[src/rtl/count_window_pkg.sv]
// Shared types and constants for the count window sampler.
// Holds the FSM state encoding, the result record pushed into the result
// FIFO, and the counter's saturation value.
package count_window_pkg;

    localparam int CNT_W_DEF     = 32;
    localparam int WIN_W_DEF     = 24;
    localparam int RES_DEPTH_DEF = 4;

    typedef enum logic [1:0] {
        IDLE    = 2'd0,
        RUN     = 2'd1,
        CAPTURE = 2'd2
    } state_t;

    // One measured window: saturation flag above the end-minus-base delta.
    typedef struct packed {
        logic                 sat;
        logic [CNT_W_DEF-1:0] delta;
    } res_t;

    // Value the counter sticks at once it saturates.
    localparam logic [CNT_W_DEF-1:0] SAT_VALUE = {CNT_W_DEF{1'b1}};

endpackage

[src/rtl/count_window_sampler_win_res_fifo.sv]
// Small synchronous result FIFO built as a shift register so that the head
// entry is always a flop (stable while it is not popped). A pop and a push in
// the same cycle on a full FIFO both succeed; a push into a full FIFO with no
// pop is dropped and latches the sticky overflow flag until reset.
module win_res_fifo #(
    parameter int DATA_W = 33,
    parameter int DEPTH  = 4
) (
    input  logic              clk,
    input  logic              rst,
    input  logic              i_push,
    input  logic [DATA_W-1:0] i_data,
    input  logic              i_pop,
    output logic              o_valid,
    output logic [DATA_W-1:0] o_head,
    output logic              o_ovf
);

    localparam int CNT_W = $clog2(DEPTH) + 1;

    logic [DATA_W-1:0] r_mem     [DEPTH];
    logic [DATA_W-1:0] w_mem_nxt [DEPTH];
    logic [CNT_W-1:0]  r_count;
    logic [CNT_W-1:0]  w_count_nxt;
    logic [CNT_W-1:0]  w_wr_idx;
    logic              r_valid;
    logic              r_ovf;
    logic              w_full;
    logic              w_pop;
    logic              w_push_ok;
    logic              w_drop;

    assign w_full    = (r_count == CNT_W'(DEPTH));
    assign w_pop     = i_pop & r_valid;
    assign w_push_ok = i_push & (~w_full | w_pop);
    assign w_drop    = i_push & ~w_push_ok;

    // Next storage contents: shift down on pop, then write the new entry just past the survivors.
    always_comb begin
        w_count_nxt = r_count;
        w_wr_idx    = r_count;
        if (w_pop) begin
            w_wr_idx = r_count - CNT_W'(1'b1);
        end else begin
            w_wr_idx = r_count;
        end
        if (w_pop && !w_push_ok) begin
            w_count_nxt = r_count - CNT_W'(1'b1);
        end else if (!w_pop && w_push_ok) begin
            w_count_nxt = r_count + CNT_W'(1'b1);
        end else begin
            w_count_nxt = r_count;
        end
        for (int i = 0; i < DEPTH; i++) begin
            if (w_push_ok && (CNT_W'(i) == w_wr_idx)) begin
                w_mem_nxt[i] = i_data;
            end else if (w_pop) begin
                w_mem_nxt[i] = r_mem[(i < DEPTH - 1) ? i + 1 : i];
            end else begin
                w_mem_nxt[i] = r_mem[i];
            end
        end
    end

    // Storage, occupancy and sticky overflow registers.
    always_ff @(posedge clk) begin
        if (rst) begin
            r_count <= {CNT_W{1'b0}};
            r_valid <= 1'b0;
            r_ovf   <= 1'b0;
            for (int i = 0; i < DEPTH; i++) begin
                r_mem[i] <= {DATA_W{1'b0}};
            end
        end else begin
            r_count <= w_count_nxt;
            r_valid <= (w_count_nxt != {CNT_W{1'b0}});
            r_ovf   <= r_ovf | w_drop;
            for (int i = 0; i < DEPTH; i++) begin
                r_mem[i] <= w_mem_nxt[i];
            end
        end
    end

    assign o_valid = r_valid;
    assign o_head  = r_mem[0];
    assign o_ovf   = r_ovf;

endmodule

[src/rtl/count_window_sampler.sv]
// Control and readout stage for the event counter. Each accepted arm opens a
// window of win_len clk cycles (0 behaves as 1) during which start is held
// high; the counter value is snapshotted before and after, and the delta plus
// a saturation flag are queued in a small result FIFO.
// Optional build macro COUNT_WINDOW_CONT_MODE_EN adds the cont input: while
// cont is high at the end of a window the next window begins immediately with
// start held high, the capture cycle counting as the first cycle of the new
// window, so consecutive deltas partition the count exactly.
module count_window_sampler
    import count_window_pkg::*;
#(
    parameter int CNT_W     = CNT_W_DEF,
    parameter int WIN_W     = WIN_W_DEF,
    parameter int RES_DEPTH = RES_DEPTH_DEF
) (
    input  logic             clk,
    input  logic             rst,
    input  logic             arm,
    input  logic [WIN_W-1:0] win_len,
    input  logic [CNT_W-1:0] cnt,
    input  logic             cnt_full,
`ifdef COUNT_WINDOW_CONT_MODE_EN
    input  logic             cont,
`endif
    output logic             start,
    output logic             busy,
    output logic             res_valid,
    input  logic             res_ready,
    output logic [CNT_W-1:0] res_delta,
    output logic             res_sat,
    output logic             res_ovf
);

    state_t           r_state;
    state_t           w_state_nxt;
    logic [CNT_W-1:0] r_base;
    logic [CNT_W-1:0] w_base_nxt;
    logic [WIN_W-1:0] r_timer;
    logic [WIN_W-1:0] w_timer_nxt;
    logic [WIN_W-1:0] w_len_eff;
    logic             r_sat_seen;
    logic             w_sat_seen_nxt;
    logic             r_start;
    logic             w_start_nxt;
    logic             r_busy;
    logic             w_busy_nxt;
    logic             w_cont;
    logic             w_push;
    logic             w_push_sat;
    logic [CNT_W-1:0] w_delta;
    logic [CNT_W:0]   w_head;

`ifdef COUNT_WINDOW_CONT_MODE_EN
    assign w_cont = cont;
`else
    assign w_cont = 1'b0;
`endif

    assign w_len_eff = (win_len == {WIN_W{1'b0}}) ? WIN_W'(1'b1) : win_len;

    // Next-state, snapshot and output decode for the window FSM.
    always_comb begin
        w_state_nxt    = r_state;
        w_base_nxt     = r_base;
        w_timer_nxt    = r_timer;
        w_sat_seen_nxt = r_sat_seen;
        w_start_nxt    = r_start;
        w_busy_nxt     = r_busy;
        w_push         = 1'b0;
        w_push_sat     = r_sat_seen | cnt_full | (&cnt);
        w_delta        = cnt - r_base;
        case (r_state)
            IDLE: begin
                w_start_nxt = 1'b0;
                w_busy_nxt  = 1'b0;
                if (arm) begin
                    w_state_nxt    = RUN;
                    w_base_nxt     = cnt;
                    w_timer_nxt    = w_len_eff;
                    w_sat_seen_nxt = cnt_full;
                    w_start_nxt    = 1'b1;
                    w_busy_nxt     = 1'b1;
                end else begin
                    w_state_nxt = IDLE;
                end
            end
            RUN: begin
                w_start_nxt    = 1'b1;
                w_busy_nxt     = 1'b1;
                w_sat_seen_nxt = r_sat_seen | cnt_full;
                if (r_timer == WIN_W'(1'b1)) begin
                    w_state_nxt = CAPTURE;
                    // Continuing windows keep start high through the capture cycle.
                    w_start_nxt = w_cont;
                end else begin
                    w_timer_nxt = r_timer - WIN_W'(1'b1);
                end
            end
            CAPTURE: begin
                w_push = 1'b1;
                if (w_cont) begin
                    // Capture cycle already counts toward the next window.
                    w_base_nxt     = cnt;
                    w_sat_seen_nxt = cnt_full;
                    w_start_nxt    = 1'b1;
                    w_busy_nxt     = 1'b1;
                    if (w_len_eff == WIN_W'(1'b1)) begin
                        w_state_nxt = CAPTURE;
                        w_timer_nxt = w_len_eff;
                    end else begin
                        w_state_nxt = RUN;
                        w_timer_nxt = w_len_eff - WIN_W'(1'b1);
                    end
                end else begin
                    w_state_nxt = IDLE;
                    w_start_nxt = 1'b0;
                    w_busy_nxt  = 1'b0;
                end
            end
            default: begin
                w_state_nxt = IDLE;
                w_start_nxt = 1'b0;
                w_busy_nxt  = 1'b0;
            end
        endcase
    end

    // FSM state, window snapshot and registered control outputs.
    always_ff @(posedge clk) begin
        if (rst) begin
            r_state    <= IDLE;
            r_base     <= {CNT_W{1'b0}};
            r_timer    <= {WIN_W{1'b0}};
            r_sat_seen <= 1'b0;
            r_start    <= 1'b0;
            r_busy     <= 1'b0;
        end else begin
            r_state    <= w_state_nxt;
            r_base     <= w_base_nxt;
            r_timer    <= w_timer_nxt;
            r_sat_seen <= w_sat_seen_nxt;
            r_start    <= w_start_nxt;
            r_busy     <= w_busy_nxt;
        end
    end

    win_res_fifo #(
        .DATA_W (CNT_W + 1),
        .DEPTH  (RES_DEPTH)
    ) u_fifo (
        .clk     (clk),
        .rst     (rst),
        .i_push  (w_push),
        .i_data  ({w_push_sat, w_delta}),
        .i_pop   (res_ready),
        .o_valid (res_valid),
        .o_head  (w_head),
        .o_ovf   (res_ovf)
    );

    assign start     = r_start;
    assign busy      = r_busy;
    assign res_delta = w_head[CNT_W-1:0];
    assign res_sat   = w_head[CNT_W];

endmodule
[config.mk]
export PLATFORM = ihp-sg13g2
export DESIGN_NAME = count_window_sampler
export DESIGN_NICKNAME = d
export VERILOG_FILES = /design/src/rtl/count_window_pkg.sv /design/src/rtl/count_window_sampler_win_res_fifo.sv /design/src/rtl/count_window_sampler.sv
export SDC_FILE = /design/constraint.sdc
export NUM_CORES = 1
export LEC_CHECK = 0
export ABC_AREA = 0
export BUFFER_PORTS_ARGS = -buffer_cell sg13g2_buf_2
export CAP_MARGIN = 25
export CORE_MARGIN = 18
export CORE_UTILIZATION = 45
export CTS_CLUSTER_DIAMETER = 60
export DETAILED_ROUTE_END_ITERATION = 10
export GPL_TIMING_DRIVEN = 0
export PLACE_DENSITY = 0.65
export SYNTH_ARGS = -nofsm -noshare
export SYNTH_HDL_FRONTEND = slang
export SYNTH_SLANG_ARGS = --single-unit
[constraint.sdc]
create_clock -name clk -period 4.66 [get_ports clk]
set_input_delay 0 -clock clk [delete_from_list [all_inputs] [get_ports clk]]
set_output_delay 0 -clock clk [all_outputs]
set_load 0.1 [all_outputs]
# Word-level counts from Yosys, hierarchy flattened

Memory sizes are Yosys's and may differ from the RTL's.
Cells that the tools add are included.

Multiplexer cells: 31
$add $sub $neg: 4
Bitwise gates (word level): 13
Equality and inequality tests: 10
Reductions and logical operators: 17

Operator list:

| cell                                                  | number |
|---|---|
| two-way mux 33 bit                                    | 11 |
| two-way mux 24 bit                                    | 3 |
| one-hot mux 24 bit (2 select lines)                   | 1 |
| AND reduction 32 bit                                  | 1 |
| subtractor 32 bit                                     | 1 |
| equality test 24 x 1 -> 1 bit (second input constant) | 1 |
| zero test 24 bit                                      | 1 |
| subtractor 24 x 1 -> 24 bit (second input constant)   | 1 |
| two-way mux 3 bit                                     | 3 |
| two-way mux 1 bit                                     | 8 |
| bitwise OR 1 bit                                      | 8 |
| equality test 2 x 3 -> 1 bit (first input constant)   | 2 |
| logical AND 1 bit                                     | 6 |
| inequality test 2 bit (second input constant)         | 3 |
| one-hot mux 1 bit (2 select lines)                    | 3 |
| one-hot mux 2 bit (2 select lines)                    | 1 |
| AND reduction 2 bit                                   | 2 |
| adder 3 x 1 -> 3 bit (second input constant)          | 1 |
| AND 1 bit                                             | 3 |
| equality test 1 x 3 -> 1 bit (first input constant)   | 1 |
| equality test 3 bit (second input constant)           | 1 |
| zero test 3 bit                                       | 1 |
| AND reduction 3 bit                                   | 1 |
| nonzero test 3 bit                                    | 1 |
| 8 further kinds                                       | 10 |

Bits of input ports: 61
Bits in registers: 66
RAM bits: 132
Memories: 1
Word-level logic and storage cells: 85

Memory list:

| name         | words | width | read ports | clocked after memory_dff | write ports | line                                    | text |
|---|---|---|---|---|---|---|---|
| u_fifo.r_mem | 4     | 33    | 4          | 0                        | 4           | count_window_sampler_win_res_fifo.sv:21 | `logic [DATA_W-1:0] r_mem [DEPTH];` |

# Longest topological paths before layout

Gate-level depths: netlist of the first run.

Depth in word-level cells: 8
Depth in mapped cells: 14
Mapped depth without buffers: 10

# Cells and area by module

A second synthesis of the first run with hierarchy kept.

Cells, all modules: 1427
Area total of the unflattened synthesis: 22085.9 sq um

Modules (own cells, without submodules):

| module               | area each (sq um) | cells an instance | times used |
|---|---|---|---|
| win_res_fifo         | 13212.5           | 736               | 1 |
| count_window_sampler | 8873.4            | 691               | 1 |

# Least setup slack after synthesis of the first run

OpenSTA, ideal clock, no wires.

Path type: reg2reg
Start point: reg r_base[5]
End point: mem u_fifo.r_mem[0][30]
Clock period less this slack: 1738 ps
Data required time: 4532 ps
Buffers on the path: 1
Stages on the path, launching flop included: 12
Path slack: 2922 ps
Arrival: 1610 ps
Setup time: 128 ps
Cells stage by stage: dfrbpq_1 > xor2_1 > or3_1 > o21ai_1 > nor4_2 > or3_1 > buf_4 > a221oi_1 > nand2_1 > a21oi_2 > xnor2_1 > a21oi_1

RTL lines:

| element                | line                                    | text |
|---|---|---|
| from (decl)            | count_window_sampler.sv:36              | `logic [CNT_W-1:0] r_base;` |
| from (signal assigned) | count_window_sampler.sv:132             | `r_base <= {CNT_W{1'b0}};` |
| from (signal assigned) | count_window_sampler.sv:139             | `r_base <= w_base_nxt;` |
| to (decl)              | count_window_sampler_win_res_fifo.sv:21 |  |

==> results of run 1 <==
layout make-up:
| cell class | instances | area share |
|---|---|---|
| Timing Repair Buffer | 229 | 0.0871 |
| Sequential cell | 198 | 0.359 |
| Multi-Input combinational cell | 1140 | 0.399 |
| Inverter | 38 | 0.00765 |
| Buffer | 129 | 0.0380 |
| Clock buffer | 49 | 0.0556 |
| Clock inverter | 6 | 0.00121 |
| Tie cell | 198 | 0.0531 |
cells in the final DEF (no fill, tap or decap), types with 35 or more instances in the layout:
cell type and count:
xnor2_1 39, inv_1 44, dfrbpq_1 198, nor3_1 49, nor2_1 171, buf_2 83
a21oi_1 209, buf_1 205, nand2_1 246, dlygate4sd3_1 61, tiehi 198, nand2b_1 38
buf_8 35, o21ai_1 117, mux2_1 62
power by group:
group          switching, W  internal, W
Combinational      0.000372     0.000212
Sequential        0.0000220      0.00236
Clock              0.000538      0.00102
Total              0.000933      0.00359
worst max-delay path, delay by kind of cell, from the launching register on:
family | cells | cell delay [ps]
xor gates and xnor gates | 2 | 440
and+or+nand+nor | 4 | 710
DFF | 1 | 180
buffers and inverters | 4 | 480
AOI/OAI and AO/OA | 4 | 590
path summary, 6_finish.rpt:
check	startpoint	end	slack (ps)	depth (start not counted)
worst max-delay path	r_base[12]$_SDFFE_PP0P_	u_fifo.r_mem[0][30]$_SDFFE_PP0P_	2110	14
worst min-delay path	arm	r_base[1]$_SDFFE_PP0P_	20	4
worst max register to register	r_base[12]$_SDFFE_PP0P_	u_fifo.r_mem[0][30]$_SDFFE_PP0P_	2110	14
worst min register to register	u_fifo.r_mem[3][30]$_SDFFE_PP0P_	u_fifo.r_mem[3][30]$_SDFFE_PP0P_	290	2
metrics by stage:
step                      area, um2  hold slack, ps
after global placement        23900             187
after detailed placement      24500             194
after global routing          27100            29.3
after floorplan               23200             106
after CTS                     27100            9.78
final                         27100            24.5
logic make-up after synthesis:
logic type | count (synthesis) | synth area share
xor+xnor | 53 | 0.0354
other cells | 1 | 0.000334
compound gates | 380 | 0.167
flops | 198 | 0.446
buf+inv | 167 | 0.0569
mux | 62 | 0.0518
simple gates | 645 | 0.242
sequential cells by signal (all words and copies together) (netlist names):
name / cells
start: 1
u_fifo.r_count: 3
r_timer: 24
r_sat_seen: 1
u_fifo.r_mem: 132
u_fifo.o_ovf: 1
r_state: 2
u_fifo.o_valid: 1
busy: 1
r_base: 32
per-layer routing:
metal / GRT usage / routed length (um) / vias to the layer above
Metal3: 0.175 / 23900 / 387
Metal4: 0.000795 / 2220 / 11
Metal2: 0.257 / 26800 / 5354
Metal5: 0 / 160 / -
Metal1: - / - / 6034
==> metrics.md, run 1 <==
| Metric | Value |
|---|---|
| Top cell type's share of synthesized area | `0.446` |
| RePlAce Congestion | `0.521` |
| Total congestion overflow | `0` |
| Multi-input gate area | `0.0108 mm2` |
| First-pass DRT Iterations | `5` |
| PwrDens | `167 mW/mm2` |
| Initial antenna violation count | `0` |
| WL/cell | `26.7 um` |
| Max-fanout violation count | `1` |
| Final Max Slew Viols | `0` |
| Postcts setup bufs | `0` |
| Power Total | `0.00453 W` |
| Clk sinks | `198` |
| Port-buffer cells | `78` |
| Starting Density | `0.460` |
| Max Clk Rate | `393 MHz` |
| Worst slack at placement | `2160 ps` |
| DRC | `0` |
| Clock tree from TritonCTS | `built` |
| WL final | `53000 um` |
| Leak | `1400 nW` |
| Count leader, synth | `nand2_1` |
| Worst Tran Pin Value | `445 ps` |
| Netlist cell types | `32` |
| Tapcells | `0` |
| # hold bufs at CTS | `61` |
| Post-DP HPWL | `42500 um` |
| Post-CTS sizing | `0` |
| Largest net degree at the start of global routing | `17` |
| Critical Path AT | `2780 ps` |
| Antenna Nets Post-Route | `0` |
| CP max stage cell | `xnor2_1` |
| Crit path required time | `4900 ps` |
| Ratio of cells with drive above 1 in the final layout | `0.0735` |
| Run status | `complete, but fails checks` |
| Synth warn | `1` |
| Synthesis-stage register bit count | `198` |
| Final setup violation count | `0` |
| Final Critical Period | `2550 ps` |
| Final Hold Viols | `0` |
| Post-synth top area cell | `dfrbpq_1` |
| H-tree Lvls | `5` |
| First-pass GRT wire length | `80500 um` |
| Worst-path clk slew | `40 ps` |
| Failing checks | `max-fanout violations` |
| CP Launch Type | `flip-flop` |
| Final setup margin | `2110 ps` |
| Area Overhead vs Synth | `24.5%` |
| Max incr delay on CP | `320 ps` |
| Total CTS buffers | `49` |
| Initial DRC Count | `720` |
| WS Path Type | `flip-flop to flip-flop` |
| Post-DR vias/cell | `5.93` |
| CP Cell Sequence | `buf_4 > buf_1 > xor2_1 > nor4_1 > and4_1 > o21ai_1 > or3_1 > buf_4 > buf_1 > a221oi_1 > nand2_1 > a21oi_2 > xnor2_1 > a21oi_1` |
| Utilization after layout | `0.572` |
| Mapped cell area | `0.0217 mm2` |
| RSZ-0062 raised after global routing | `no` |
| Clock skew | `10.8 ps` |
| Synth Flop Type | `dfrbpq_1` |
| Ant diodes | `0` |
| Die Area | `0.0654 mm2` |
| Storage cell area | `0.00970 mm2` |
| Sequential fraction of the synthesis area | `0.446` |
| Crit share post-route | `0.546` |
| Max-slew headroom | `0.822` |
| Max FO, Critical Path | `8` |
| Cells after synthesis | `1506` |
| VDD IR-drop max | `3200 uV` |
| Fin Setup TNS | `0 ps` |
| Row Count | `57` |
| I/O pins | `98` |
| Core ar. | `0.0473 mm2` |
| Chip height | `256 um` |
| Largest cells by area after synthesis | `dfrbpq_1, a21oi_1, nand2_1` |
| Worst-case clock buffer depth | `3` |
| Cells after DPL | `1871` |
| Finished Layout Cells | `1987` |
| Syn Area/Cell | `14.4 um2` |
| Vias in the first global route | `11686` |
| Fill count | `2663` |
| Commonest cells post-synth | `nand2_1, a21oi_1, dfrbpq_1` |
| Vias | `11786` |
| Fin nets | `2044` |
| Total GRT Usage | `0.106` |
| Max Cap Viol | `0` |
| Die W | `256 um` |
| Root Buffer | `buf_8` |
| Worst hold path type | `primary input to flip-flop` |
| Critical Path Sink Type | `flip-flop` |
| Worst skew pair latency | `380 ps` |
Power figures use the tool's default switching activity.
==> run 2, diff against run 1 <==
==> constraint.sdc (replaced) <==
create_clock -name clk -period 2.6 [get_ports clk]
set_input_delay 0 -clock clk [delete_from_list [all_inputs] [get_ports clk]]
set_output_delay 0 -clock clk [all_outputs]
set_load 0.1 [all_outputs]
==> run 2 against run 1 <==
Against the previous run: the run still ends with max-fanout violations unresolved; combinational power increased by 86%; register-to-register slack got worse by 2000 ps; clock power increased by 79%; maximum frequency increased by 3.7%; final area increased by 0.66%; routed wire length increased by 0.15%; critical path type unchanged.
==> metrics.md, run 2 (synthesis results as in run 1) <==
| Metric | Value |
|---|---|
| Run status | `complete, but fails checks (unchanged)` |
| Failing checks | `max-fanout violations (unchanged)` |
| Power Total | `0.00815 W (was 0.00453 W)` |
| Worst hold path startpoint | `arm (unchanged)` |
| Fill count | `2657 (was 2663)` |
| First-pass GRT wire length | `80500 um (unchanged)` |
| Clock tree from TritonCTS | `built (unchanged)` |
| Vias | `11789 (was 11786)` |
| Crit path capture | `u_fifo.r_mem[0][21]$_SDFFE_PP0P_ (was u_fifo.r_mem[0][30]$_SDFFE_PP0P_)` |
| WL/cell | `26.6 um (was 26.7 um)` |
| Largest net degree at the start of global routing | `17 (unchanged)` |
| Critical Path AT | `2700 ps (was 2780 ps)` |
| Final Hold Viols | `0 (unchanged)` |
| Starting Density | `0.460 (unchanged)` |
| Total CTS buffers | `49 (unchanged)` |
| Path depth of the worst reg2reg path | `13 (was 14)` |
| Largest reg by FF count | `u_fifo.r_mem (unchanged)` |
| Metal4 usage | `0.000795 (unchanged)` |
| Row Count | `57 (unchanged)` |
| Start of the worst register-to-register path | `r_base[12]$_SDFFE_PP0P_ (unchanged)` |
| Utilization after layout | `0.576 (was 0.572)` |
| Final Max Slew Viols | `0 (unchanged)` |
| RePlAce Congestion | `0.521 (unchanged)` |
| Max FO, Critical Path | `8 (unchanged)` |
| WS Path Type | `flip-flop to flip-flop (unchanged)` |
| Metal2 wire length | `26900 um (was 26800 um)` |
| Worst-case clock buffer depth | `3 (unchanged)` |
| R2R Setup Slk | `150 ps (was 2110 ps)` |
| Metal2 usage | `0.257 (unchanged)` |
| VDD IR-drop max | `5750 uV (was 3200 uV)` |
| Tapcells | `0 (unchanged)` |
| Metal3 Resource Use GR | `0.175 (unchanged)` |
| Max reg flops | `132 (unchanged)` |
| Crit share post-route | `0.944 (was 0.546)` |
| Antenna Nets Post-Route | `0 (unchanged)` |
| Reg2reg end | `u_fifo.r_mem[0][21]$_SDFFE_PP0P_ (was u_fifo.r_mem[0][30]$_SDFFE_PP0P_)` |
| Core ar. | `0.0473 mm2 (unchanged)` |
| Post-DP HPWL | `42500 um (unchanged)` |
| Biggest regs | `u_fifo.r_mem x132, r_base x32, r_timer x24 (unchanged)` |
| Vias in the first global route | `11686 (unchanged)` |
| Worst-path clk slew | `40 ps (about the same)` |
| PwrDens | `299 mW/mm2 (was 167 mW/mm2)` |
| Worst Tran Pin Value | `456 ps (was 445 ps)` |
| Max-fanout violation count | `1 (unchanged)` |
| Cells after DPL | `1871 (unchanged)` |
| Finished Layout Cells | `1995 (was 1987)` |
| Commonest non-fill, non-tap cell in the layout | `nand2_1 (unchanged)` |
| RSZ-0062 raised after global routing | `no (unchanged)` |
| Critical Path Sink Type | `flip-flop (unchanged)` |
| Initial antenna violation count | `0 (unchanged)` |
| Port-buffer cells | `78 (unchanged)` |
| Worst hold path type | `primary input to flip-flop (unchanged)` |
| Leak | `1390 nW (was 1400 nW)` |
| Area Overhead vs Synth | `25.3% (was 24.5%)` |
| Clock skew | `9.19 ps (was 10.8 ps)` |
| Max Cap Viol | `0 (unchanged)` |
| H-tree Lvls | `5 (unchanged)` |
| Routed wl Metal4 | `2170 um (was 2220 um)` |
| DRC | `0 (unchanged)` |
| Crit path required time | `2850 ps (was 4900 ps)` |
| I/O pins | `98 (unchanged)` |
| Fin nets | `2052 (was 2044)` |
| Fin Setup TNS | `0 ps (unchanged)` |
| Chip height | `256 um (unchanged)` |
| Die W | `256 um (unchanged)` |
| Final setup violation count | `0 (unchanged)` |
| Die Area | `0.0654 mm2 (unchanged)` |
| Top Usage Layer GRT | `Metal2 (unchanged)` |
| Initial DRC Count | `748 (was 720)` |
| Final Cell Area | `0.0272 mm2 (was 0.0271 mm2)` |
| Routed wl Metal3 | `24000 um (was 23900 um)` |
| Most frequent cells in the layout | `nand2_1, a21oi_1, buf_1 (unchanged)` |
| Total congestion overflow | `0 (unchanged)` |
| Worst skew pair latency | `380 ps (about the same)` |
| Ant diodes | `0 (unchanged)` |
| Final Critical Period | `2450 ps (was 2550 ps)` |
| Ratio of cells with drive above 1 in the final layout | `0.0772 (was 0.0735)` |
| First-pass DRT Iterations | `5 (unchanged)` |
| Total GRT Usage | `0.106 (unchanged)` |
| WL final | `53100 um (was 53000 um)` |
| Max-slew headroom | `0.818 (was 0.822)` |
| Root Buffer | `buf_8 (unchanged)` |
| Post-DR vias/cell | `5.91 (was 5.93)` |
| Post-Place Cell Area | `0.0245 mm2 (unchanged)` |
| CP Launch Type | `flip-flop (unchanged)` |
| Max Clk Rate | `408 MHz (was 393 MHz)` |
| Clk sinks | `198 (unchanged)` |
| Crit. Startpoint | `r_base[12]$_SDFFE_PP0P_ (unchanged)` |
[run 2: cell count changes in the layout (fill, tap and decap cells not counted)]
| cell | delta |
|---|---|
| buf_4 | +1 |
| buf_8 | +7 |
[run 2: worst min path at each step]
stage	endpoint	depth (start not counted)
finish	r_base[1]$_SDFFE_PP0P_	5
global route	r_base[0]$_SDFFE_PP0P_	5
CTS	r_base[0]$_SDFFE_PP0P_	5
detailed placement	r_base[5]$_SDFFE_PP0P_	3
global placement	r_base[10]$_SDFFE_PP0P_	3
floorplan	r_base[0]$_SDFFE_PP0P_	2
[run 2: worst max-delay path, stage by stage (launching register included)]
cell and delay (ps):
dfrbpq_1 180, buf_4 90, buf_1 170, xor2_1 120
nor4_1 230, and4_1 220, o21ai_1 70, or3_1 140
buf_4 80, buf_1 140, a22oi_1 210, xor2_1 430
a21oi_1 150, nor2_1 70
[run 2: power by group]
group	internal, W	switching, W
Combinational	0.000417	0.000676
Sequential	0.00422	0.0000393
Clock	0.00183	0.000963
Total	0.00647	0.00168
[run 2: cell type report]
cell class / count / area [um2] / share of cell area
Clock buffer: 49 / 1500 / 0.0552
Buffer: 129 / 1030 / 0.0378
Timing Repair Buffer: 237 / 2540 / 0.0931
Multi-Input combinational cell: 1140 / 10800 / 0.396
Sequential cell: 198 / 9700 / 0.356
Tie cell: 198 / 1440 / 0.0528
Inverter: 38 / 207 / 0.00759
Clock inverter: 6 / 32.7 / 0.00120
[run 2: what timing repair did]
item / in CTS / in global routing
endpoints found under the setup margin: 0 / 23
gates resized for setup: 0 / 0
setup buffers: 0 / 8
hold endpoints to repair: 61 / 0
hold buffers: 61 / 0
[run 2: metrics by stage]
| stage | setup slack [ps] | hold slack, ps |
|---|---|---|
| 5_1_grt | 23.1 | 29.3 |
| 3_3_place_gp | 430 | 187 |
| 3_5_place_dp | 95.1 | 194 |
| 6_report | 146 | 23.3 |
| 4_1_cts | 76.4 | 9.78 |
| 2_1_floorplan | 862 | 106 |
[run 2: layer usage]
metal	vias to the layer above	share of wire
Metal1	6054	-
Metal2	5362	0.51
Metal3	373	0.45
Metal4	0	0.041
Metal5	-	0
==> run 3, diff against run 2 <==
==> constraint.sdc (replaced) <==
create_clock -name clk -period 2.6 [get_ports clk]
set_input_delay 0.13 -clock clk [delete_from_list [all_inputs] [get_ports clk]]
set_output_delay 0.13 -clock clk [all_outputs]
set_load 0.1 [all_outputs]
==> run 3 against run 2 <==
Against the previous run: the run still ends with max-fanout violations unresolved; clock skew about the same; flip-flop and latch count unchanged; via count decreased by 1.9%; sequential share of layout area increased by 0.74 points; maximum frequency increased by 1.5%; core utilization decreased by 1.2 points; power decreased by 0.50%; final area decreased by 2.0%.
==> metrics.md, run 3 (synthesis results as in run 1) <==
| Metric | Value |
|---|---|
| Worst Tran Pin Value | `446 ps (was 456 ps)` |
| Port-buffer cells | `78 (unchanged)` |
| Critical Path AT | `2660 ps (was 2700 ps)` |
| VDD IR-drop max | `5720 uV (was 5750 uV)` |
| Max FO, Critical Path | `8 (unchanged)` |
| Critical Path Sink Type | `flip-flop (unchanged)` |
| Total congestion overflow | `0 (unchanged)` |
| Worst-case clock buffer depth | `3 (unchanged)` |
| Clock tree from TritonCTS | `built (unchanged)` |
| Worst slack at placement | `95.1 ps (unchanged)` |
| R2R Setup Slk | `180 ps (was 150 ps)` |
| DRC | `0 (unchanged)` |
| Fin nets | `2018 (was 2052)` |
| WL/cell | `26.7 um (was 26.6 um)` |
| Root Buffer | `buf_8 (unchanged)` |
| PwrDens | `304 mW/mm2 (was 299 mW/mm2)` |
| Fin Setup TNS | `0 ps (unchanged)` |
| Final Critical Period | `2420 ps (was 2450 ps)` |
| Max Clk Rate | `413 MHz (was 408 MHz)` |
| Worst skew pair latency | `370 ps (was 380 ps)` |
| Total GRT Usage | `0.105 (was 0.106)` |
| Final Max Slew Viols | `0 (unchanged)` |
| CP Launch Type | `flip-flop (unchanged)` |
| Crit share post-route | `0.930 (was 0.944)` |
| Final setup margin | `182 ps (was 146 ps)` |
| Initial antenna violation count | `0 (unchanged)` |
| WL final | `52400 um (was 53100 um)` |
| Worst-path clk slew | `30 ps (was 40 ps)` |
| Largest reg by FF count | `u_fifo.r_mem (unchanged)` |
| Clock skew | `9.11 ps (was 9.19 ps)` |
| Max reg flops | `132 (unchanged)` |
| Max Cap Viol | `0 (unchanged)` |
| Post-DR vias/cell | `5.90 (was 5.91)` |
| H-tree Lvls | `5 (unchanged)` |
| Leak | `1410 nW (was 1390 nW)` |
| First-pass GRT wire length | `79400 um (was 80500 um)` |
| Starting Density | `0.460 (unchanged)` |
| Initial DRC Count | `689 (was 748)` |
| Clk sinks | `198 (unchanged)` |
| Post-DP HPWL | `42500 um (unchanged)` |
| Worst hold path type | `primary input to flip-flop (unchanged)` |
| Vias in the first global route | `11536 (was 11686)` |
| Row Count | `57 (unchanged)` |
| Max-fanout violation count | `1 (unchanged)` |
| Failing checks | `max-fanout violations (unchanged)` |
| Die Area | `0.0654 mm2 (unchanged)` |
| Metal2 wire length | `26200 um (was 26900 um)` |
| Core ar. | `0.0473 mm2 (unchanged)` |
| WS Path Type | `flip-flop to flip-flop (unchanged)` |
| Utilization after layout | `0.564 (was 0.576)` |
| Max-slew headroom | `0.822 (was 0.818)` |
| Chip height | `256 um (unchanged)` |
| Antenna Nets Post-Route | `0 (unchanged)` |
| Tapcells | `0 (unchanged)` |
| Vias | `11566 (was 11789)` |
| First-pass DRT Iterations | `4 (was 5)` |
| Ant diodes | `0 (unchanged)` |
| Commonest non-fill, non-tap cell in the layout | `nand2_1 (unchanged)` |
| Crit path required time | `2850 ps (about the same)` |
| Run status | `complete, but fails checks (unchanged)` |
| Area Overhead vs Synth | `22.8% (was 25.3%)` |
| Ratio of cells with drive above 1 in the final layout | `0.0785 (was 0.0772)` |
| Largest net degree at the start of global routing | `17 (unchanged)` |
| Final setup violation count | `0 (unchanged)` |
| Die W | `256 um (unchanged)` |
| Most frequent cells in the layout | `nand2_1, a21oi_1, buf_1 (unchanged)` |
| Biggest regs | `u_fifo.r_mem x132, r_base x32, r_timer x24 (unchanged)` |
| Final Hold Viols | `0 (unchanged)` |
| RSZ-0062 raised after global routing | `no (unchanged)` |
| Total CTS buffers | `49 (unchanged)` |
| Routed wl Metal4 | `2200 um (was 2170 um)` |
| Routed wl Metal3 | `24000 um (about the same)` |
| I/O pins | `98 (unchanged)` |
| RePlAce Congestion | `0.521 (unchanged)` |
## run 3: worst max-delay path, cell delays in order (launching register included)
cell and delay (ps):
dfrbpq_1 170, buf_4 90, buf_1 170, xor2_1 120, nor4_1 220, and4_1 220
o21ai_1 70, or3_1 140, buf_4 80, buf_1 150, a22oi_1 220, xor2_1 420
a21oi_1 150, nor2_1 70
## run 3: what timing repair did
action	CTS	global route
setup buffers	0	8
hold endpoints to repair	26	0
hold buffers	27	0
setup endpoints to repair	0	19
gates resized for setup	0	0
## run 3: routing by layer
layer,global-route usage,vias up,part of all wire
Metal3,0.175,361,0.46
Metal1,-,5985,-
Metal4,0.000464,6,0.042
Metal2,0.252,5214,0.50
Metal5,0,-,0.00029
## run 3: cell type report
type	count	area [um2]
Multi-Input combinational cell	1140	10800
Inverter	38	207
Clock buffer	49	1500
Tie cell	198	1440
Timing Repair Buffer	203	1980
Sequential cell	198	9700
Buffer	129	1030
Clock inverter	6	32.7
Fill cell	2705	20600
## run 3: per-stage QoR
stage               hold WS [ps]  power, W  std cells  area (um2)
floorplan                    236   0.00493       1703       23200
global placement             278   0.00521       1781       23900
detailed placement           279   0.00527       1871       24500
CTS                        0.439   0.00809       1953       26500
global route                13.6   0.00838       1961       26700
finish                      8.72   0.00811       1961       26700
## run 3: where the power goes
part,internal (W),total (W),switching [W]
clock network,0.00183,0.00279,0.000958
registers,0.00422,0.00426,0.0000387
logic,0.000389,0.00106,0.000669
## run 3: worst paths after layout
path         cells after the start                              from                          endpoint
max reg2reg                     13           r_base[12]$_SDFFE_PP0P_  u_fifo.r_mem[0][21]$_SDFFE_PP0P_
max                             13           r_base[12]$_SDFFE_PP0P_  u_fifo.r_mem[0][21]$_SDFFE_PP0P_
min                              3                           cnt[20]           r_base[20]$_SDFFE_PP0P_
min reg2reg                      2  u_fifo.r_mem[3][30]$_SDFFE_PP0P_  u_fifo.r_mem[3][30]$_SDFFE_PP0P_
